The PDK used here is ASAP7 with modified .lib files: the timing, capacitance and power values were changed, while the .lef, .gds and wire RC files are unchanged. All results below are for the modified .lib, and differ from what the original PDK gives.

===== src/rtl/apb_irq_ctrl_if.sv =====
// APB slave bus bundle for the interrupt controller: address/data, handshake and
// byte strobes, with master and slave views.
interface apb_irq_ctrl_if #(
    parameter int unsigned ADDR_WIDTH = 32,
    parameter int unsigned DATA_WIDTH = 32
);
    logic [ADDR_WIDTH-1:0]   paddr;
    logic [DATA_WIDTH-1:0]   pdata;
    logic [DATA_WIDTH-1:0]   prdata;
    logic                    psel;
    logic                    penable;
    logic                    pwrite;
    logic [DATA_WIDTH/8-1:0] pstb;
    logic                    pready;
    logic                    perr;

    modport master (
        output paddr, pdata, psel, penable, pwrite, pstb,
        input  prdata, pready, perr
    );

    modport slave (
        input  paddr, pdata, psel, penable, pwrite, pstb,
        output prdata, pready, perr
    );
endinterface


===== src/rtl/apb_irq_ctrl.sv =====
// APB interrupt controller: synchronised level/edge sources plus sticky NMI,
// masked into one registered cpu_interrupt, with PENDING/MASK/MODE/CLAIM/RAW registers.
module apb_irq_ctrl #(
    parameter int unsigned           ADDR_WIDTH = 32,
    parameter int unsigned           DATA_WIDTH = 32,
    parameter int unsigned           NUM_IRQ    = 8,
    parameter logic [ADDR_WIDTH-1:0] BASE_ADDR  = 'h20000000
) (
    input  logic               pclk,
    input  logic               presetn,
    apb_irq_ctrl_if.slave      bus,
    input  logic [NUM_IRQ-1:0] irq_in,
    input  logic               nmi_in,
    output logic               cpu_interrupt
);
    localparam int unsigned NMI_BIT = 31;
    localparam logic [DATA_WIDTH-1:0] IRQ_BITS =
        DATA_WIDTH'((64'd1 << NUM_IRQ) - 64'd1);

    localparam logic [ADDR_WIDTH-1:0] OFF_PENDING = ADDR_WIDTH'(8'h00);
    localparam logic [ADDR_WIDTH-1:0] OFF_MASK    = ADDR_WIDTH'(8'h04);
    localparam logic [ADDR_WIDTH-1:0] OFF_MODE    = ADDR_WIDTH'(8'h08);
    localparam logic [ADDR_WIDTH-1:0] OFF_CLAIM   = ADDR_WIDTH'(8'h0C);
    localparam logic [ADDR_WIDTH-1:0] OFF_RAW     = ADDR_WIDTH'(8'h10);

    logic [NUM_IRQ-1:0]    irq_s1_q, irq_s2_q, irq_s3_q;
    logic                  nmi_s1_q, nmi_s2_q;

    logic [DATA_WIDTH-1:0] pending_q, pending_d;
    logic [DATA_WIDTH-1:0] mask_q, mask_d;
    logic [DATA_WIDTH-1:0] mode_q, mode_d;
    logic [DATA_WIDTH-1:0] prdata_q, prdata_d;
    logic                  pready_q, pready_d;
    logic                  perr_q, perr_d;
    logic                  setup_q, setup_d;
    logic                  cpu_q, cpu_d;

    logic [ADDR_WIDTH-1:0] offset;
    logic                  sel_pend, sel_mask, sel_mode, sel_claim, sel_raw;
    logic                  bus_err, access, wr_ok;
    logic [DATA_WIDTH-1:0] byte_mask, wbits, clr;
    logic [DATA_WIDTH-1:0] irq_lvl, irq_rise, active, edge_next, mode_rise;
    logic [DATA_WIDTH-1:0] claim, rdata;
    logic                  claim_found;
    logic [4:0]            claim_idx;

    // Two-flop synchroniser plus one delayed copy for rising-edge detection.
    always_ff @(posedge pclk or negedge presetn) begin
        if (!presetn) begin
            irq_s1_q <= '0;
            irq_s2_q <= '0;
            irq_s3_q <= '0;
            nmi_s1_q <= 1'b0;
            nmi_s2_q <= 1'b0;
        end else begin
            irq_s1_q <= irq_in;
            irq_s2_q <= irq_s1_q;
            irq_s3_q <= irq_s2_q;
            nmi_s1_q <= nmi_in;
            nmi_s2_q <= nmi_s1_q;
        end
    end

    assign irq_lvl  = DATA_WIDTH'(irq_s2_q);
    assign irq_rise = DATA_WIDTH'(irq_s2_q & ~irq_s3_q);
    assign active   = pending_q & mask_q & IRQ_BITS;

    always_comb begin
        offset    = bus.paddr - BASE_ADDR;
        sel_pend  = (offset == OFF_PENDING);
        sel_mask  = (offset == OFF_MASK);
        sel_mode  = (offset == OFF_MODE);
        sel_claim = (offset == OFF_CLAIM);
        sel_raw   = (offset == OFF_RAW);
        bus_err   = !(sel_pend | sel_mask | sel_mode | sel_claim | sel_raw)
                  | (bus.pwrite & (sel_claim | sel_raw));
    end

    // A transfer completes only once per setup phase; a held penable cannot re-trigger.
    assign access = bus.psel & bus.penable & setup_q & ~pready_q;
    assign wr_ok  = access & bus.pwrite & ~bus_err;

    always_comb begin
        for (int unsigned k = 0; k < DATA_WIDTH / 8; k++) begin
            byte_mask[8*k +: 8] = {8{bus.pstb[k]}};
        end
    end
    assign wbits = bus.pdata & byte_mask;

    always_comb begin
        claim_found = 1'b0;
        claim_idx   = '0;
        for (int unsigned i = 0; i < NUM_IRQ; i++) begin
            if (active[i] && !claim_found) begin
                claim_found = 1'b1;
                claim_idx   = 5'(i);
            end
        end
        claim          = '0;
        claim[NMI_BIT] = claim_found;
        claim[4:0]     = claim_idx;
    end

    always_comb begin
        rdata = '0;
        if (sel_pend)  rdata = pending_q;
        if (sel_mask)  rdata = mask_q;
        if (sel_mode)  rdata = mode_q;
        if (sel_claim) rdata = claim;
        if (sel_raw)   rdata = irq_lvl;
    end

    always_comb begin
        mask_d = mask_q;
        mode_d = mode_q;
        clr    = '0;
        if (wr_ok && sel_mask) mask_d = ((mask_q & ~byte_mask) | wbits) & IRQ_BITS;
        if (wr_ok && sel_mode) mode_d = ((mode_q & ~byte_mask) | wbits) & IRQ_BITS;
        if (wr_ok && sel_pend) clr    = wbits;
    end

    // Level bits follow the synced input; edge bits latch until W1C, with a new edge
    // beating a same-cycle clear; switching a bit into edge mode discards its state.
    always_comb begin
        mode_rise          = mode_d & ~mode_q;
        edge_next          = (pending_q & ~clr) | irq_rise;
        pending_d          = ((mode_q & edge_next) | (~mode_q & irq_lvl))
                           & ~mode_rise & IRQ_BITS;
        pending_d[NMI_BIT] = (pending_q[NMI_BIT] & ~clr[NMI_BIT]) | nmi_s2_q;
    end

    assign cpu_d = (|active) | pending_q[NMI_BIT];

    always_comb begin
        setup_d  = setup_q;
        pready_d = 1'b0;
        perr_d   = perr_q;
        prdata_d = prdata_q;
        if (access) begin
            setup_d  = 1'b0;
            pready_d = 1'b1;
            perr_d   = bus_err;
            if (bus_err)          prdata_d = '0;
            else if (!bus.pwrite) prdata_d = rdata;
        end else if (bus.psel && !bus.penable) begin
            setup_d = 1'b1;
        end else if (!bus.psel) begin
            setup_d = 1'b0;
        end
    end

    always_ff @(posedge pclk or negedge presetn) begin
        if (!presetn) begin
            pending_q <= '0;
            mask_q    <= '0;
            mode_q    <= '0;
            prdata_q  <= '0;
            pready_q  <= 1'b0;
            perr_q    <= 1'b0;
            setup_q   <= 1'b0;
            cpu_q     <= 1'b0;
        end else begin
            pending_q <= pending_d;
            mask_q    <= mask_d;
            mode_q    <= mode_d;
            prdata_q  <= prdata_d;
            pready_q  <= pready_d;
            perr_q    <= perr_d;
            setup_q   <= setup_d;
            cpu_q     <= cpu_d;
        end
    end

    assign bus.prdata    = prdata_q;
    assign bus.pready    = pready_q;
    assign bus.perr      = perr_q;
    assign cpu_interrupt = cpu_q;
endmodule


===== src/flat_wrapper.sv =====
// flat-port wrapper written by rule: the top's interface ports become plain ports
module apb_irq_ctrl_flat 
#(
    parameter int unsigned           ADDR_WIDTH = 32,
    parameter int unsigned           DATA_WIDTH = 32,
    parameter int unsigned           NUM_IRQ    = 8,
    parameter logic [ADDR_WIDTH-1:0] BASE_ADDR  = 'h20000000
)
  (pclk, presetn, irq_in, nmi_in, cpu_interrupt, bus_paddr, bus_pdata, bus_psel, bus_penable, bus_pwrite, bus_pstb, bus_prdata, bus_pready, bus_perr);
  apb_irq_ctrl_if #(.ADDR_WIDTH(ADDR_WIDTH), .DATA_WIDTH(DATA_WIDTH)) bus_i ();
  input  logic pclk;
  input  logic presetn;
  input  logic [NUM_IRQ-1:0] irq_in;
  input  logic nmi_in;
  output logic cpu_interrupt;
  input wire logic [$bits(bus_i.paddr)-1:0] bus_paddr;
  input wire logic [$bits(bus_i.pdata)-1:0] bus_pdata;
  input wire logic [$bits(bus_i.psel)-1:0] bus_psel;
  input wire logic [$bits(bus_i.penable)-1:0] bus_penable;
  input wire logic [$bits(bus_i.pwrite)-1:0] bus_pwrite;
  input wire logic [$bits(bus_i.pstb)-1:0] bus_pstb;
  output wire logic [$bits(bus_i.prdata)-1:0] bus_prdata;
  output wire logic [$bits(bus_i.pready)-1:0] bus_pready;
  output wire logic [$bits(bus_i.perr)-1:0] bus_perr;
  assign bus_i.paddr = bus_paddr;
  assign bus_i.pdata = bus_pdata;
  assign bus_i.psel = bus_psel;
  assign bus_i.penable = bus_penable;
  assign bus_i.pwrite = bus_pwrite;
  assign bus_i.pstb = bus_pstb;
  assign bus_prdata = bus_i.prdata;
  assign bus_pready = bus_i.pready;
  assign bus_perr = bus_i.perr;
  apb_irq_ctrl #(.ADDR_WIDTH(ADDR_WIDTH), .DATA_WIDTH(DATA_WIDTH), .NUM_IRQ(NUM_IRQ), .BASE_ADDR(BASE_ADDR)) u_core (.pclk(pclk), .presetn(presetn), .bus(bus_i), .irq_in(irq_in), .nmi_in(nmi_in), .cpu_interrupt(cpu_interrupt));
endmodule

===== config.mk =====
export PLATFORM = asap7
export DESIGN_NAME = apb_irq_ctrl_flat
export DESIGN_NICKNAME = d
export VERILOG_FILES = /design/src/rtl/apb_irq_ctrl_if.sv /design/src/rtl/apb_irq_ctrl.sv /design/src/flat_wrapper.sv
export SDC_FILE = /design/constraint.sdc
export NUM_CORES = 1
export LEC_CHECK = 0
export BC_NLDM_LIB_FILES = /design/modified/asap7sc7p5t_AO_RVT_FF_nldm_211120.lib /design/modified/asap7sc7p5t_INVBUF_RVT_FF_nldm_220122.lib /design/modified/asap7sc7p5t_OA_RVT_FF_nldm_211120.lib /design/modified/asap7sc7p5t_SIMPLE_RVT_FF_nldm_211120.lib /design/modified/asap7sc7p5t_SEQ_RVT_FF_nldm_220123.lib
export BUFFER_PORTS_ARGS = -buffer_cell BUFx2_ASAP7_75t_R
export CAP_MARGIN = 20
export CORE_MARGIN = 1.5
export CORE_UTILIZATION = 48
export CORNER = BC
export CTS_BUF_LIST = BUFx4_ASAP7_75t_R BUFx8_ASAP7_75t_R BUFx16f_ASAP7_75t_R
export DETAILED_ROUTE_END_ITERATION = 6
export HOLD_SLACK_MARGIN = 12.0
export MAX_ROUTING_LAYER = M5
export PLACE_DENSITY = 0.79
export SETUP_SLACK_MARGIN = 50.0
export SLEW_MARGIN = 20
export SYNTH_ARGS = -nofsm -noshare
export SYNTH_HDL_FRONTEND = slang
export SYNTH_SLANG_ARGS = --single-unit

===== constraint.sdc =====
# times in ps, capacitances in fF
create_clock -name pclk -period 230 [get_ports pclk]
set_input_delay 34.5 -clock pclk [delete_from_list [all_inputs] [get_ports pclk]]
set_output_delay 34.5 -clock pclk [all_outputs]
set_load 1 [all_outputs]

===== asap7_excerpts/config.mk =====
# Some lines of asap7/config.mk
# The design's config.mk overrides what is set with ?=.
export DONT_USE_CELLS          = *x1p*_ASAP7* *xp*_ASAP7*
export DONT_USE_CELLS          += SDF* ICG*
export PLACE_DENSITY ?= 0.60
export MIN_ROUTING_LAYER       ?= M2
export MIN_CLK_ROUTING_LAYER   ?= M4
export MAX_ROUTING_LAYER       ?= M7

===== asap7_excerpts/tech.lef =====
# Some lines of asap7/lef/asap7_tech_1x_201209.lef
LAYER M1
  TYPE ROUTING ;
  DIRECTION VERTICAL ;
  PITCH 0.036 ;
  WIDTH 0.018 ;
END M1
LAYER M2
  TYPE ROUTING ;
  DIRECTION HORIZONTAL ;
  WIDTH 0.018 ;
  PITCH 0.045 0.036 ;
END M2
LAYER M3
  TYPE ROUTING ;
  DIRECTION VERTICAL ;
  PITCH 0.036 ;
  WIDTH 0.018 ;
END M3
LAYER M4
  TYPE ROUTING ;
  DIRECTION HORIZONTAL ;
  PITCH 0.048 ;
  WIDTH 0.024 ;
END M4
LAYER M5
  TYPE ROUTING ;
  DIRECTION VERTICAL ;
  PITCH 0.048 ;
  WIDTH 0.024 ;
END M5
LAYER M6
  TYPE ROUTING ;
  DIRECTION HORIZONTAL ;
  PITCH 0.064 ;
  WIDTH 0.032 ;
END M6
LAYER M7
  TYPE ROUTING ;
  DIRECTION VERTICAL ;
  PITCH 0.064 ;
  WIDTH 0.032 ;
  TYPE ROUTING ;
  DIRECTION VERTICAL ;
END M7
# Some lines of asap7/lef/asap7sc7p5t_28_R_1x_220121a.lef
SITE asap7sc7p5t
  CLASS CORE ;
  SIZE 0.054 BY 0.270 ;
END asap7sc7p5t

===== asap7_excerpts/setRC.tcl =====
# Some lines of asap7/setRC.tcl
# Resistance in kohm and capacitance in fF, per um of wire. Final timing uses extracted values instead.
set_layer_rc -layer M2 -resistance 4.62311E-02 -capacitance 1.84542E-01
set_layer_rc -layer M3 -resistance 3.63251E-02 -capacitance 1.53955E-01
set_layer_rc -layer M4 -resistance 2.03083E-02 -capacitance 1.89434E-01
set_layer_rc -layer M5 -resistance 1.93005E-02 -capacitance 1.71593E-01
set_layer_rc -layer M6 -resistance 1.18619E-02 -capacitance 1.76146E-01
set_layer_rc -layer M7 -resistance 1.25311E-02 -capacitance 1.47030E-01
set_wire_rc -signal -resistance 3.23151E-02 -capacitance 1.73323E-01
set_wire_rc -clock -resistance 5.13971E-02 -capacitance 1.44549E-01

===== asap7_excerpts/modified/cells.lib =====
/* Modified .lib (not the original ASAP7 values) */
/* Excerpt of the modified library that the flow read. Cells: for some kinds of gate, the type with
   the most instances after synthesis of run 1. Some cells of the worst setup path after synthesis
   of run 1 are included. Some of that path's arcs have their delay table, with only the index
   points near the path's slews and loads. Where several tables fit an arc's edges, the slowest sets
   its delay; tables that set no delay on this path are left out. The other tables are samples, cut
   to their first index points. All files have the units and conditions of the first. Other cells,
   attributes and tables are omitted. */
/* /design/modified/asap7sc7p5t_AO_RVT_FF_nldm_211120.lib (modified) */
library (asap7sc7p5t_AO_RVT_FF_nldm_211120) {
  delay_model : table_lookup;
  capacitive_load_unit (1,ff);
  leakage_power_unit : "1pW";
  time_unit : "1ps";
  voltage_unit : "1V";
  nom_voltage : 0.77;
  lu_table_template (delay_template_7x7_x1) {
    variable_1 : input_net_transition;
    variable_2 : total_output_net_capacitance;
  }
  cell (AO21x1_ASAP7_75t_R) {
    area : 0.08748;
    leakage_power () {
      value : 114.001;
    }
    pin (Y) {
      direction : output;
      function : "(A1 * A2) + (B)";
    }
    pin (A1) {
      direction : input;
      capacitance : 0.514607;
    }
    pin (A2) {
      direction : input;
      capacitance : 0.526364;
    }
    pin (B) {
      direction : input;
      capacitance : 0.526604;
    }
  }
  cell (AO21x2_ASAP7_75t_R) {
    area : 0.10206;
    pin (Y) {
      direction : output;
      function : "(A1 * A2) + (B)";
      timing () {
        related_pin : "B";
        timing_sense : positive_unate;
        timing_type : combinational;
        when : "(!A1 * A2)";
        cell_fall (delay_template_7x7_x1) {
          index_1 ("10, 20, 40");
          index_2 ("1.44, 2.88");
          values ( \
            "26.0624, 29.4268", \
            "29.0991, 32.4402", \
            "34.2043, 37.6751" \
          );
        }
      }
    }
    pin (A1) {
      direction : input;
      capacitance : 0.514297;
    }
    pin (A2) {
      direction : input;
      capacitance : 0.527513;
    }
    pin (B) {
      direction : input;
      capacitance : 0.527723;
    }
  }
}
/* /design/modified/asap7sc7p5t_INVBUF_RVT_FF_nldm_220122.lib (modified) */
library (asap7sc7p5t_INVBUF_RVT_FF_nldm_211120) {
  lu_table_template (delay_template_7x7_x1) {
    variable_1 : input_net_transition;
    variable_2 : total_output_net_capacitance;
  }
  power_lut_template (power_template_7x7_x1) {
    variable_1 : input_transition_time;
    variable_2 : total_output_net_capacitance;
  }
  cell (BUFx12f_ASAP7_75t_R) {
    area : 0.26244;
    pin (Y) {
      direction : output;
      function : "A";
      timing () {
        related_pin : "A";
        timing_sense : positive_unate;
        timing_type : combinational;
        cell_rise (delay_template_7x7_x1) {
          index_1 ("10, 20, 40");
          index_2 ("5.76, 11.52");
          values ( \
            "20.4668, 23.3239", \
            "24.2986, 27.1887", \
            "29.55, 32.4881" \
          );
        }
      }
    }
    pin (A) {
      direction : input;
      capacitance : 2.60175;
    }
  }
  cell (BUFx2_ASAP7_75t_R) {
    area : 0.0729;
    leakage_power () {
      value : 180.046;
    }
    pin (Y) {
      direction : output;
      function : "A";
      internal_power () {
        related_pin : "A";
        rise_power (power_template_7x7_x1) {
          index_1 ("5, 10, 20");
          index_2 ("1.44, 2.88, 5.76");
          values ( \
            "0.207282, 0.216742, 0.226782", \
            "0.201078, 0.209315, 0.218873", \
            "0.19581, 0.201565, 0.206684" \
          );
        }
      }
    }
    pin (A) {
      direction : input;
      capacitance : 0.577042;
    }
  }
  cell (INVx1_ASAP7_75t_R) {
    area : 0.04374;
    leakage_power () {
      value : 73.7126;
    }
    pin (Y) {
      direction : output;
      function : "!A";
    }
    pin (A) {
      direction : input;
      capacitance : 0.868319;
    }
  }
  cell (INVx2_ASAP7_75t_R) {
    area : 0.05832;
    pin (Y) {
      direction : output;
      function : "!A";
      timing () {
        related_pin : "A";
        timing_sense : negative_unate;
        timing_type : combinational;
        cell_fall (delay_template_7x7_x1) {
          index_1 ("20, 40, 80");
          index_2 ("1.44, 2.88");
          values ( \
            "8.71452, 12.2086", \
            "10.9365, 15.6585", \
            "13.5125, 19.777" \
          );
        }
      }
    }
    pin (A) {
      direction : input;
      capacitance : 1.67697;
    }
  }
}
/* /design/modified/asap7sc7p5t_OA_RVT_FF_nldm_211120.lib (modified) */
library (asap7sc7p5t_OA_RVT_FF_nldm_211120) {
  lu_table_template (delay_template_7x7_x1) {
    variable_1 : input_net_transition;
    variable_2 : total_output_net_capacitance;
  }
  power_lut_template (power_template_7x7_x1) {
    variable_1 : input_transition_time;
    variable_2 : total_output_net_capacitance;
  }
  cell (OA21x2_ASAP7_75t_R) {
    area : 0.10206;
    leakage_power () {
      value : 176.406;
    }
    pin (Y) {
      direction : output;
      function : "(A1 * B) + (A2 * B)";
      timing () {
        related_pin : "A1";
        timing_sense : positive_unate;
        timing_type : combinational;
        cell_rise (delay_template_7x7_x1) {
          index_1 ("5, 10, 20");
          index_2 ("1.44, 2.88");
          values ( \
            "17.5159, 20.35", \
            "19.1526, 21.9873", \
            "22.2906, 25.0961" \
          );
        }
      }
      internal_power () {
        related_pin : "B";
        when : "(!A1 * A2)";
        rise_power (power_template_7x7_x1) {
          index_1 ("5, 10");
          index_2 ("1.44, 2.88");
          values ( \
            "0.123816, 0.129546", \
            "0.120452, 0.125801" \
          );
        }
      }
    }
    pin (A1) {
      direction : input;
      capacitance : 0.581256;
    }
    pin (A2) {
      direction : input;
      capacitance : 0.609581;
    }
    pin (B) {
      direction : input;
      capacitance : 0.598142;
    }
  }
}
/* /design/modified/asap7sc7p5t_SIMPLE_RVT_FF_nldm_211120.lib (modified) */
library (asap7sc7p5t_SIMPLE_RVT_FF_nldm_250407) {
  lu_table_template (delay_template_7x7) {
    variable_1 : input_net_transition;
    variable_2 : total_output_net_capacitance;
  }
  cell (AND2x2_ASAP7_75t_R) {
    area : 0.08748;
    cell_leakage_power : 182.779;
    leakage_power () {
      value : 182.779;
    }
    pin (Y) {
      direction : output;
      function : "(A * B)";
    }
    pin (A) {
      direction : input;
      capacitance : 0.497664;
    }
    pin (B) {
      direction : input;
      capacitance : 0.50777;
    }
  }
  cell (AND5x2_ASAP7_75t_R) {
    area : 0.2916;
    pin (Y) {
      direction : output;
      function : "(A * B * C * D * E)";
      timing () {
        related_pin : "E";
        timing_sense : positive_unate;
        timing_type : combinational;
        cell_rise (delay_template_7x7) {
          index_1 ("5, 10, 20");
          index_2 ("5.76, 11.52");
          values ( \
            "45.9524, 57.5834", \
            "46.9985, 58.634", \
            "48.5761, 60.2112" \
          );
        }
      }
    }
    pin (A) {
      direction : input;
      capacitance : 0.956234;
    }
    pin (B) {
      direction : input;
      capacitance : 0.913968;
    }
    pin (C) {
      direction : input;
      capacitance : 0.941943;
    }
    pin (D) {
      direction : input;
      capacitance : 0.912639;
    }
    pin (E) {
      direction : input;
      capacitance : 0.902326;
    }
  }
  cell (NAND2x1_ASAP7_75t_R) {
    area : 0.08748;
    cell_leakage_power : 209.575;
    leakage_power () {
      value : 209.575;
    }
    pin (Y) {
      direction : output;
      function : "(!A) + (!B)";
      timing () {
        related_pin : "A";
        timing_sense : negative_unate;
        timing_type : combinational;
        cell_rise (delay_template_7x7) {
          index_1 ("5, 10");
          index_2 ("0.72, 1.44, 2.88");
          values ( \
            "7.057, 8.87905, 12.4209", \
            "8.54852, 10.3815, 13.9474" \
          );
        }
      }
    }
    pin (A) {
      direction : input;
      capacitance : 1.25162;
    }
    pin (B) {
      direction : input;
      capacitance : 1.25344;
    }
  }
  cell (NOR2x1_ASAP7_75t_R) {
    area : 0.08748;
    cell_leakage_power : 63.3046;
    leakage_power () {
      value : 63.3046;
    }
    pin (Y) {
      direction : output;
      function : "(!A * !B)";
      timing () {
        related_pin : "B";
        timing_sense : negative_unate;
        timing_type : combinational;
        cell_fall (delay_template_7x7) {
          index_1 ("10, 20");
          index_2 ("0.72, 1.44");
          values ( \
            "9.2928, 11.8847", \
            "11.5415, 14.9687" \
          );
        }
      }
    }
    pin (A) {
      direction : input;
      capacitance : 1.14391;
    }
    pin (B) {
      direction : input;
      capacitance : 1.1594;
    }
  }
  cell (OR3x1_ASAP7_75t_R) {
    area : 0.08748;
    cell_leakage_power : 153.622;
    leakage_power () {
      value : 153.622;
    }
    pin (Y) {
      direction : output;
      function : "(A) + (B) + (C)";
    }
    pin (A) {
      direction : input;
      capacitance : 0.705991;
    }
    pin (B) {
      direction : input;
      capacitance : 0.662242;
    }
    pin (C) {
      direction : input;
      capacitance : 0.697969;
    }
  }
  cell (OR4x2_ASAP7_75t_R) {
    area : 0.11664;
    pin (Y) {
      direction : output;
      function : "(A) + (B) + (C) + (D)";
      timing () {
        related_pin : "D";
        timing_sense : positive_unate;
        timing_type : combinational;
        cell_fall (delay_template_7x7) {
          index_1 ("5, 10, 20");
          index_2 ("2.88, 5.76, 11.52");
          values ( \
            "30.3482, 34.911, 42.382", \
            "31.0496, 35.6086, 43.079", \
            "32.3241, 36.8863, 44.3623" \
          );
        }
      }
    }
    pin (A) {
      direction : input;
      capacitance : 0.709509;
    }
    pin (B) {
      direction : input;
      capacitance : 0.663088;
    }
    pin (C) {
      direction : input;
      capacitance : 0.660618;
    }
    pin (D) {
      direction : input;
      capacitance : 0.680092;
    }
  }
  cell (TIEHIx1_ASAP7_75t_R) {
    area : 0.04374;
    cell_leakage_power : 1.17619;
    leakage_power () {
      value : 1.17619;
    }
    pin (H) {
      direction : output;
      function : "1";
    }
  }
}
/* /design/modified/asap7sc7p5t_SEQ_RVT_FF_nldm_220123.lib (modified) */
library (asap7sc7p5t_SEQ_RVT_FF_nldm_220123) {
  lu_table_template (delay_template_7x7) {
    variable_1 : input_net_transition;
    variable_2 : total_output_net_capacitance;
  }
  power_lut_template (passive_power_template_7x1) {
    variable_1 : input_transition_time;
  }
  cell (DFFASRHQNx1_ASAP7_75t_R) {
    area : 0.37908;
    leakage_power () {
      value : 432.823;
    }
    pin (QN) {
      direction : output;
      function : "IQN";
      timing () {
        related_pin : "CLK";
        timing_sense : non_unate;
        timing_type : rising_edge;
        cell_rise (delay_template_7x7) {
          index_1 ("5, 10");
          index_2 ("0.72, 1.44, 2.88");
          values ( \
            "46.9188, 51.4043, 58.8079", \
            "48.8429, 53.3413, 60.7484" \
          );
        }
      }
    }
    pin (CLK) {
      direction : input;
      capacitance : 0.477994;
      internal_power () {
        when : "(!D * !RESETN * !SETN * !QN)";
        rise_power (passive_power_template_7x1) {
          index_1 ("5, 10");
          values ( \
            "0.18063, 0.178016" \
          );
        }
      }
    }
    pin (D) {
      direction : input;
      capacitance : 0.592258;
    }
    pin (RESETN) {
      direction : input;
      capacitance : 0.762764;
    }
    pin (SETN) {
      direction : input;
      capacitance : 1.10624;
    }
    ff (IQN,IQNN) {
      clear : "!SETN";
      clocked_on : "CLK";
      next_state : "!D";
      preset : "!RESETN";
    }
  }
}

Results with the modified .lib:
The excerpt's cells in the synthesized netlist of run 1
cells by type
  cell                           number  area of all instances (um^2)
  DFFASRHQNx1                    64      24.261
  INVx1                          34      1.487
  BUFx2                          27      1.968
  OA21x2                         25      2.552
  NAND2x1                        21      1.837
  AO21x1                         20      1.750
  NOR2x1                         20      1.750
  OR3x1                          18      1.575
  AND2x2                         9       0.787
  AO21x2                         5       0.510
  AND5x2                         1       0.292
  BUFx12f                        1       0.262
  OR4x2                          1       0.117
  INVx2                          1       0.058
  TIEHIx1                        1       0.044
  types not in the excerpt (24)  88      10.425
  total                          336     49.674

Cell delays on the worst setup path before layout of run 1
Ideal clock, no wire load.

launch
  kind = reg-to-reg
  clock arrival at the launching flip-flop = 0.0 ps

arc by arc
  cell         timing arc  edges       input slew (ps)  output load (fF)  arc delay (ps)
  DFFASRHQNx1  CLK->QN     rise->rise  0.0              2.29              53.8
  INVx2        A->Y        rise->fall  30.1             1.68              10.5
  OR4x2        D->Y        fall->fall  12.9             6.68              37.2
  INVx5        A->Y        fall->rise  22.2             3.78              11.0
  AND5x2       E->Y        rise->rise  12.9             2.24              40.4
  AND2x4       A->Y        rise->rise  18.9             6.61              25.3
  BUFx12f      A->Y        rise->rise  18.1             8.43              24.9
  NOR2x1       B->Y        rise->fall  13.7             0.53              9.3
  AO21x2       B->Y        fall->fall  18.5             0.59              26.7

end of the path
  arrival time = 239.2 ps
  data required time = 222.7 ps
  slack = -16.4 ps

Results with the modified .lib:
==> results of run 1 <==
timing repair:
| item | 4_1_cts | 5_1_grt |
|---|---|---|
| gates resized for setup | 21 | 1 |
| pin swaps | 15 | 5 |
| setup buffers | 25 | 1 |
| hold buffers | 59 | 0 |
| endpoints found under the hold margin | 101 | 0 |
| setup endpoints to repair | 46 | 48 |
| gates cloned | 3 | 0 |
cells in the mapped netlist (2+ instances only):
library cell / count / area, sq um
DFFASRHQNx1: 64 / 24.26
AND3x1: 5 / 0.4374
OR2x2: 6 / 0.5249
AO22x1: 3 / 0.3937
AOI21x1: 3 / 0.3499
NAND2x1: 21 / 1.837
OA33x2: 2 / 0.2916
AO21x1: 20 / 1.750
NOR2x1: 20 / 1.750
OR3x1: 18 / 1.575
AOI22x1: 5 / 0.7290
AND4x1: 3 / 0.3062
OA21x2: 25 / 2.552
BUFx3: 3 / 0.2624
AND2x2: 9 / 0.7873
OAI21x1: 10 / 1.166
OAI22x1: 9 / 1.312
OR5x1: 6 / 0.6998
OR4x1: 15 / 1.531
INVx1: 34 / 1.487
BUFx2: 27 / 1.968
AO21x2: 5 / 0.5103
BUFx6f: 2 / 0.2916
AO32x1: 3 / 0.3499
OA22x2: 4 / 0.5832
flip-flops by register name, summed over array words and instances (netlist names):
register / count
u_core.bus.prdata: 9
u_core.irq_s1_q: 8
u_core.cpu_interrupt: 1
u_core.bus.perr: 1
u_core.mode_q: 8
u_core.bus.pready: 1
u_core.mask_q: 8
u_core.irq_s2_q: 8
u_core.nmi_s2_q: 1
u_core.nmi_s1_q: 1
u_core.pending_q: 9
u_core.setup_q: 1
u_core.irq_s3_q: 8
cells in the final DEF, fill, tap and decap left out, types with 6 or more instances in the layout:
master / synthesis / layout
TIEHIx1: 1 / 64
TIELOx1: 1 / 23
OR4x1: 15 / 15
BUFx4: 0 / 9
INVx2: 1 / 6
OR5x1: 6 / 6
AO21x2: 5 / 6
OAI22x1: 9 / 9
INVx1: 34 / 34
OA21x2: 25 / 25
NAND2x1: 21 / 20
DFFASRHQNx1: 64 / 64
BUFx3: 3 / 64
OR3x1: 18 / 18
AO21x1: 20 / 19
AND2x2: 9 / 7
OR2x2: 6 / 6
OAI21x1: 10 / 10
BUFx6f: 2 / 7
NOR2x1: 20 / 18
BUFx2: 27 / 117
power by group through the flow:
stage	Clock, uW	Combinational (uW)	Sequential (uW)
4_1_cts	269	118	192
6_report	268	120	192
3_3_place_gp	0	88.4	198
2_1_floorplan	0	51.8	196
3_5_place_dp	0	89.8	198
5_1_grt	283	127	192
logic make-up (layout without fill, tap and decap cells):
logic type	count (synthesis)	in the layout	synth area share, %
flops	64	64	48.84
buf+inv	69	240	8.923
simple gates	109	111	20.93
other cells	2	87	0.1761
compound gates	92	92	21.13
worst paths after layout:
path	cells after the start	endpoint	slack, ps	start
worst min register to register	1	u_core.irq_s2_q[3]	39	u_core.irq_s1_q[3]
worst max register to register	7	u_core.pending_q[7]	-6	u_core.bus.pready
min in group asynchronous	4	u_core.irq_s1_q[3]	22	presetn
worst max-delay path	7	u_core.pending_q[7]	-6	u_core.bus.pready
worst min-delay path	4	u_core.bus.prdata[2]	13	bus_pwrite
max in group asynchronous	4	u_core.bus.prdata[0]	163	presetn
per-stage QoR:
step | utilization, % | TNS [ps] | hold slack, ps
5_1_grt | 68.99 | -126.3 | 13.65
3_3_place_gp | 60.15 | -205.2 | 38.95
6_report | 68.99 | -26.48 | 13.37
3_5_place_dp | 60.15 | -244.7 | 39.07
2_1_floorplan | - | -54.84 | 13.03
4_1_cts | 68.85 | -10.93 | 13.07
cell type report:
| class | instances | share of cell area (%) |
|---|---|---|
| Inverter | 36 | 2.355 |
| Sequential cell | 64 | 34.67 |
| Clock inverter | 6 | 0.5209 |
| Multi-Input combinational cell | 203 | 30.71 |
| Clock buffer | 10 | 1.563 |
| Timing Repair Buffer | 188 | 21.65 |
| Tie cell | 87 | 5.439 |
| Tap cell | 74 | 3.084 |
layer usage:
layer | vias up | track usage (%)
M3 | 319 | 16.34
M4 | 74 | 1.711
M1 | 1579 | -
M7 | - | -
M2 | 2259 | 17.35
M5 | 0 | 4.350
M6 | 0 | -
worst register-to-register path, stage delays in order (launching register included):
cell and delay (ps):
DFFASRHQNx1 64, INVx2 10, OR4x2 36, INVx5 12, AND5x2 39, AND2x4 31
AO32x1 29, AOI21x1 11
==> impl_metrics.ini, run 1 <==
[status]
outcome = complete, but fails checks
violations = setup timing

[layout]
nets = 671
multi_input_area_sq_um = 21.49
area_delta_synth_final_pct = 40.86
seqCellArea_sq_um = 24.26
n_fill_cell = 524
final_cells = 668
drive_gt1_share_pct = 45.45
finalInstanceArea_sq_um = 69.97
num_antenna_cells = 0

[placed_design]
placed_cells = 564
placed_area_sq_um = 61.00
dp_hpwl_microns = 821.5
io_buffer_count = 68
place.gp.congestion = 0.6434
pre_cts_slack_ps = -16.50

[setup_path]
setup.worst_path.start_class = flip-flop
cp_max_fo = 9
slowest_stage = DFFASRHQNx1
cp_top_family = simple AND/OR/NAND/NOR gates
arrival_ps = 305
cp.buffers_inverters = 2
worstSetupPathType = flip-flop to flip-flop
worst_ep_required_time_ps = 299
crit_chain = INVx2, OR4x2, INVx5, AND5x2, AND2x4, AO32x1, AOI21x1
end_kind = flip-flop
max_stage_delay_ps = 64

[sta]
finalCriticalPeriod_ps = 235.7
worst_slack_ps = -5.662
drv_slew = 0
slew_headroom_pct = 54.04
skew_ps = 4.985
hold_viol = 0
fmax_mhz = 4243
period_share_pct = 102.5
setup_violations = 11
tightest_slew_ps = 147.1
rsz0062_at_grt = true

[detailed_routing]
drt-vias-per-instance = 6.334
m2_length_microns = 399
wl_per_cell_microns = 1.713
detail_route.iter0.violations = 119
top_layer_used = M5
wl_m4_microns = 95
drtAntennaViolNets = 0
drcViolationCount = 0
drt_wl_total_microns = 1144
vias = 4231
drt-pass1-iter-count = 4
wl_m3_microns = 562

[global_routing]
grt.total_usage_pct = 10.58
grt_max_degree = 65
grt_overflow = 0
first_global_vias = 4171
grt_pass1_wl_microns = 1878

[synthesis]
async_reset_ff_share_pct = 100.0
synthesis.area_sq_um = 49.67
netlist_instances = 336
ys_ff_latch = 64
syn_avg_cell_area_sq_um = 0.1478
synthDistinctLibCells = 39
synthFlopType = DFFASRHQNx1
ys_warn_count = 1
yosysSeqAreaShare_pct = 48.84

[clock_network]
cts_sinks = 64
cts_buffers = 9
clockBufferDepth = 2
cts_max_level = 3
clk_latency_ps = 74
clk_pin_slew_ps = 26
cts-root-buf = BUFx4
cts_tree = built

[floorplanning]
pin_count = 117
die_h_microns = 13.17
fp.dieArea_sq_um = 173.5
start_util_pct = 48.98
rows = 37
core_sq_um = 101.4
die_w_microns = 13.17

[pwr]
p_sw_share_pct = 39.54
p_per_area_nw_per_um2 = 8280
p_int_uw = 350.2
ir_drop_mv = 2.725
pwr-share-clk_pct = 46.2
p_comb_share_pct = 20.7
leakage_uw = 0.08044
seqPwrFrac_pct = 33.1
power_uw = 579.3
p_sw_uw = 229.1

[run]
maxCapViolCount = 0

[worst_hold_path]
hold_class = primary input to flip-flop
Power figures use the tool's default switching activity.
==> inputs of run 2 (changes only) <==
Settings changed: HOLD_SLACK_MARGIN 12.0 to default, SETUP_SLACK_MARGIN 50.0 to default.
Results with the modified .lib:
==> run 2 against run 1 <==
  * Largest power group unchanged
  * Critical endpoint is now u_core.mode_q[4]
  * Flip-flop and latch count is the same
  * Sequential share of layout area is 0.93 points higher
  * Wire length down 0.70%
  * Design area fell by 2.6%
  * Clock power up 13%
  * Final cell count fell by 3.1%
  * Highest routed layer unchanged
  * Setup slack lost 2.3 ps
  * The flow still finishes with violations (setup timing)
  * Die area did not move
  * Register-to-register slack got worse by 2 ps
==> impl_metrics.ini, run 2 (synthesized netlist as in run 1, its figures left out) <==
[status]
outcome = complete, but fails checks
violations = setup timing

[placed_design]
place.gp.congestion = 0.6230
pre_cts_slack_ps = -15.15
dp_hpwl_microns = 868.1
placed_cells = 576
io_buffer_count = 68

[detailed_routing]
drcViolationCount = 0
vias = 3973
wl_m4_microns = 101
drt_wl_total_microns = 1136
detail_route.iter0.violations = 100
wl_per_cell_microns = 1.756
m2_length_microns = 438
drtAntennaViolNets = 0
drt-vias-per-instance = 6.141
wl_m3_microns = 543
drt-pass1-iter-count = 4

[setup_path]
worstSetupPathType = flip-flop to flip-flop
end_kind = flip-flop
setup.worst_path.start_class = flip-flop
cp_max_fo = 6
slowest_stage = DFFASRHQNx1
crit_chain = INVx2, OR4x2, INVx5, AND5x2, BUFx6f, NAND2x2, NAND2x1, OA21x2
max_stage_delay_ps = 63
worst_ep_required_time_ps = 288
arrival_ps = 296

[clock_network]
cts-root-buf = BUFx4
clockBufferDepth = 2
cts_sinks = 64
cts_buffers = 9
cts_max_level = 3
clk_latency_ps = 73
clk_pin_slew_ps = 24
cts_tree = built

[pwr]
p_int_uw = 392.3
power_uw = 605.9
p_comb_share_pct = 18.5
seqPwrFrac_pct = 31.7
p_sw_share_pct = 35.24
ir_drop_mv = 3.749
p_per_area_nw_per_um2 = 8890
pwr-share-clk_pct = 49.8
leakage_uw = 0.07553
p_sw_uw = 213.5

[layout]
nets = 650
area_delta_synth_final_pct = 37.19
multi_input_area_sq_um = 21.16
n_fill_cell = 545
seqCellArea_sq_um = 24.26
mostFrequentLayoutCell = BUFx2
mostFrequentLayoutCells = BUFx2, DFFASRHQNx1, TIEHIx1, BUFx3, INVx1
drive_gt1_share_pct = 43.11
final_cells = 647
num_antenna_cells = 0

[sta]
slew_headroom_pct = 72.56
drv_slew = 0
skew_ps = 4.221
setup_violations = 7
hold_slack_ps = 3.122
rsz0062_at_grt = true
hold_viol = 0
period_share_pct = 103.5
fmax_mhz = 4202
worst_slack_ps = -7.971
finalCriticalPeriod_ps = 238.0
tightest_slew_ps = 87.82

[floorplanning]
die_h_microns = 13.17
pin_count = 117
rows = 37
fp.dieArea_sq_um = 173.5
start_util_pct = 48.98
die_w_microns = 13.17
core_sq_um = 101.4

[run]
maxCapViolCount = 0

[global_routing]
grt_max_degree = 27
grt.total_usage_pct = 10.45
grt_overflow = 0
first_global_vias = 3855
grt_pass1_wl_microns = 1836

[worst_hold_path]
hold_class = primary input to flip-flop
run 2: cell count changes in the layout (fill, tap and decap cells not counted), sizes merged:
| cell | delta |
|---|---|
| AND2 | -1 |
| INV | -4 |
| BUF | -16 |
run 2: critical path, delay by kind of cell (launching register included):
family                 cells  cell delay [ps]
DFF                        1               63
buffers and inverters      3               45
and+or+nand+nor            4               92
AOI/OAI and AO/OA          1               19
run 2: final timing paths:
check | slack, ps | startpoint | cells after the start | to
worst max-delay path | -8 | u_core.bus.pready | 8 | u_core.mode_q[4]
worst min-delay path | 3 | bus_pdata[5] | 3 | u_core.mask_q[5]
worst max register to register | -8 | u_core.bus.pready | 8 | u_core.mode_q[4]
worst min register to register | 38 | u_core.nmi_s2_q | 1 | u_core.pending_q[31]
max in group asynchronous | 186 | presetn | 3 | u_core.pending_q[2]
min in group asynchronous | 5 | presetn | 3 | u_core.irq_s3_q[5]
run 2: layer usage:
metal	track usage [%]	share of wire [%]	vias up
M1	-	-	1536
M2	18.10	39	2107
M3	15.39	48	284
M4	2.769	8.9	46
M5	3.100	4.7	0
M6	-	0	0
M7	-	0	-
run 2: through the flow:
stage	TNS, ps	area, sq um	utilization [%]
final	-28.15	68.15	67.19
after CTS	-47.63	67.65	66.71
after floorplan	-56.70	53.51	-
after global routing	-99.11	68.15	67.19
after detailed placement	-297.4	62.10	61.23
after global placement	-234.3	62.10	61.23
run 2: what timing repair did:
item	4_1_cts	5_1_grt
gates resized for setup	2	2
cloned	1	0
setup endpoints to repair	18	24
setup buffers	1	1
pin swaps	1	7
hold endpoints to repair	55	4
hold buffers	48	4
run 2: power groups by stage:
stage | clock [uW] | sequential (uW) | combinational, uW
after floorplan | 0 | 196 | 50.9
after global placement | 0 | 198 | 90.9
after detailed placement | 0 | 198 | 92.6
after CTS | 306 | 192 | 109
after global routing | 319 | 193 | 119
final | 302 | 192 | 112
run 2: cell type report:
| class | instances | area share, % |
|---|---|---|
| Sequential cell | 64 | 35.60 |
| Multi-Input combinational cell | 202 | 31.04 |
| Clock inverter | 2 | 0.1712 |
| Clock buffer | 14 | 2.418 |
| Tap cell | 74 | 3.166 |
| Tie cell | 87 | 5.584 |
| Timing Repair Buffer | 168 | 19.60 |
| Inverter | 36 | 2.418 |
==> inputs of run 3 (changes only) <==
Clock period 230 ps to 190 ps, I/O delays scaled along.
Results with the modified .lib:
==> run 3 against run 2 <==
  * The run still ends with setup timing unresolved
  * Sequential share of layout area is 0.32 points lower
  * Design area is 0.90% higher
  * Maximum frequency is 0.41% higher
  * Register-to-register slack worse by 39 ps
  * Combinational power is 28% higher
  * Utilization is 0.60 points higher
  * Flip-flop and latch count stayed put
  * Final cell count is 1.1% higher
  * Clock power is 12% higher
  * Clock skew is 0.34 ps higher
  * Sequential power is 21% higher
  * Wire length is 1.3% higher
  * Critical path type unchanged
  * Largest power group unchanged
  * Highest routed layer unchanged
==> impl_metrics.ini, run 3 (synthesized netlist as in run 1, its figures left out) <==
[pwr]
p_sw_uw = 263.0
p_int_uw = 449.6
seqPwrFrac_pct = 32.6
p_per_area_nw_per_um2 = 10370
p_sw_share_pct = 36.91
ir_drop_mv = 5.202
leakage_uw = 0.07813
pwr-share-clk_pct = 47.4
p_comb_share_pct = 20.1

[layout]
drive_gt1_share_pct = 43.97
final_util_pct = 67.80
n_fill_cell = 518
multi_input_area_sq_um = 21.45
mostFrequentLayoutCells = BUFx2, DFFASRHQNx1, TIEHIx1, BUFx3, INVx1
num_antenna_cells = 0
finalInstanceArea_sq_um = 68.76
seqCellArea_sq_um = 24.26
area_delta_synth_final_pct = 38.42
nets = 658
mostFrequentLayoutCell = BUFx2

[floorplanning]
die_w_microns = 13.17
core_sq_um = 101.4
pin_count = 117
die_h_microns = 13.17
fp.dieArea_sq_um = 173.5
start_util_pct = 48.98
rows = 37

[detailed_routing]
drt-pass1-iter-count = 4
vias = 4096
drcViolationCount = 0
drt-vias-per-instance = 6.263
drtAntennaViolNets = 0
wl_per_cell_microns = 1.760
drt_wl_total_microns = 1151
detail_route.iter0.violations = 91

[setup_path]
worstSetupPathType = flip-flop to flip-flop
end_kind = flip-flop
max_stage_delay_ps = 63
cp_top_family = simple AND/OR/NAND/NOR gates
setup.worst_path.start_class = flip-flop
cp_max_fo = 8
worst_ep_required_time_ps = 247
crit_chain = INVx2, OR4x2, BUFx3, OR5x2, NAND2x1, OA21x2
arrival_ps = 294
slowest_stage = DFFASRHQNx1
cp.buffers_inverters = 2

[sta]
period_share_pct = 124.7
setup_violations = 45
finalCriticalPeriod_ps = 237.0
tightest_slew_ps = 115.5
slew_headroom_pct = 63.90
worst_slack_ps = -47.01
hold_viol = 0
fmax_mhz = 4219
skew_ps = 4.563
drv_slew = 0
rsz0062_at_grt = true

[placed_design]
io_buffer_count = 68
place.gp.congestion = 0.6760
dp_hpwl_microns = 856.3
pre_cts_slack_ps = -55.06
placed_area_sq_um = 61.32

[clock_network]
cts_buffers = 9
cts_max_level = 3
clk_pin_slew_ps = 24
clk_latency_ps = 73
cts-root-buf = BUFx4
cts_sinks = 64
clockBufferDepth = 2
cts_tree = built

[status]
outcome = complete, but fails checks
violations = setup timing

[worst_hold_path]
hold_class = primary input to flip-flop

[global_routing]
grt_pass1_wl_microns = 1841
first_global_vias = 3957
grt_max_degree = 65
grt.total_usage_pct = 10.32
grt_overflow = 0

[run]
maxCapViolCount = 0
-- run 3: stage by stage --
step,TNS (ps),total power [uW],cells,hold slack [ps]
final,-1356,712.7,654,2.327
after global routing,-1603,740.4,654,1.257
after CTS,-1115,707.5,644,0.2993
after detailed placement,-1546,347.9,567,33.06
after global placement,-1453,345.9,567,32.95
after floorplan,-849.3,300.0,421,7.033
-- run 3: timing repair --
| action | in CTS | in global routing |
|---|---|---|
| gates cloned | 2 | 1 |
| pin swaps | 2 | 3 |
| setup endpoints to repair | 45 | 46 |
| setup buffers | 11 | 6 |
| resized for setup | 12 | 3 |
| hold buffers | 49 | 3 |
| endpoints found under the hold margin | 99 | 3 |
-- run 3: per-layer routing --
metal  vias to the layer above  wire (microns)  global-route usage, %
M1                        1556               -                      -
M2                        2173             389                  16.64
M3                         286             578                  15.82
M4                          81             100                  2.139
M5                           0              83                  4.234
M6                           0               0                      -
M7                           -               0                      -
-- run 3: final timing paths --
kind	end	cells past startpoint	slack, ps	startpoint
worst min-delay path	u_core.mode_q[2]	3	2	bus_pdata[2]
worst max register to register	u_core.mask_q[0]	6	-47	u_core.bus.pready
min in group asynchronous	u_core.mode_q[3]	3	2	presetn
max in group asynchronous	u_core.irq_s3_q[7]	3	154	presetn
worst min register to register	u_core.irq_s2_q[3]	1	39	u_core.irq_s1_q[3]
worst max-delay path	u_core.mask_q[0]	6	-47	u_core.bus.pready
-- run 3: cell type report --
cell class	instances	share of cell area (%)
Clock buffer	12	1.993
Clock inverter	3	0.2757
Inverter	36	2.396
Multi-Input combinational cell	204	31.19
Sequential cell	64	35.28
Tap cell	74	3.138
Tie cell	87	5.534
Timing Repair Buffer	174	20.19
-- run 3: worst min-delay path, stage by stage --
cell	delay, ps
BUFx2	16
BUFx2	23
AO21x2	25
-- run 3: power groups by stage --
| stage | Combinational [uW] | Clock, uW | Sequential, uW |
|---|---|---|---|
| global placement | 107 | 0 | 239 |
| global route | 151 | 356 | 233 |
| finish | 143 | 338 | 232 |
| CTS | 136 | 339 | 232 |
| detailed placement | 108 | 0 | 240 |
| floorplan | 62.4 | 0 | 238 |
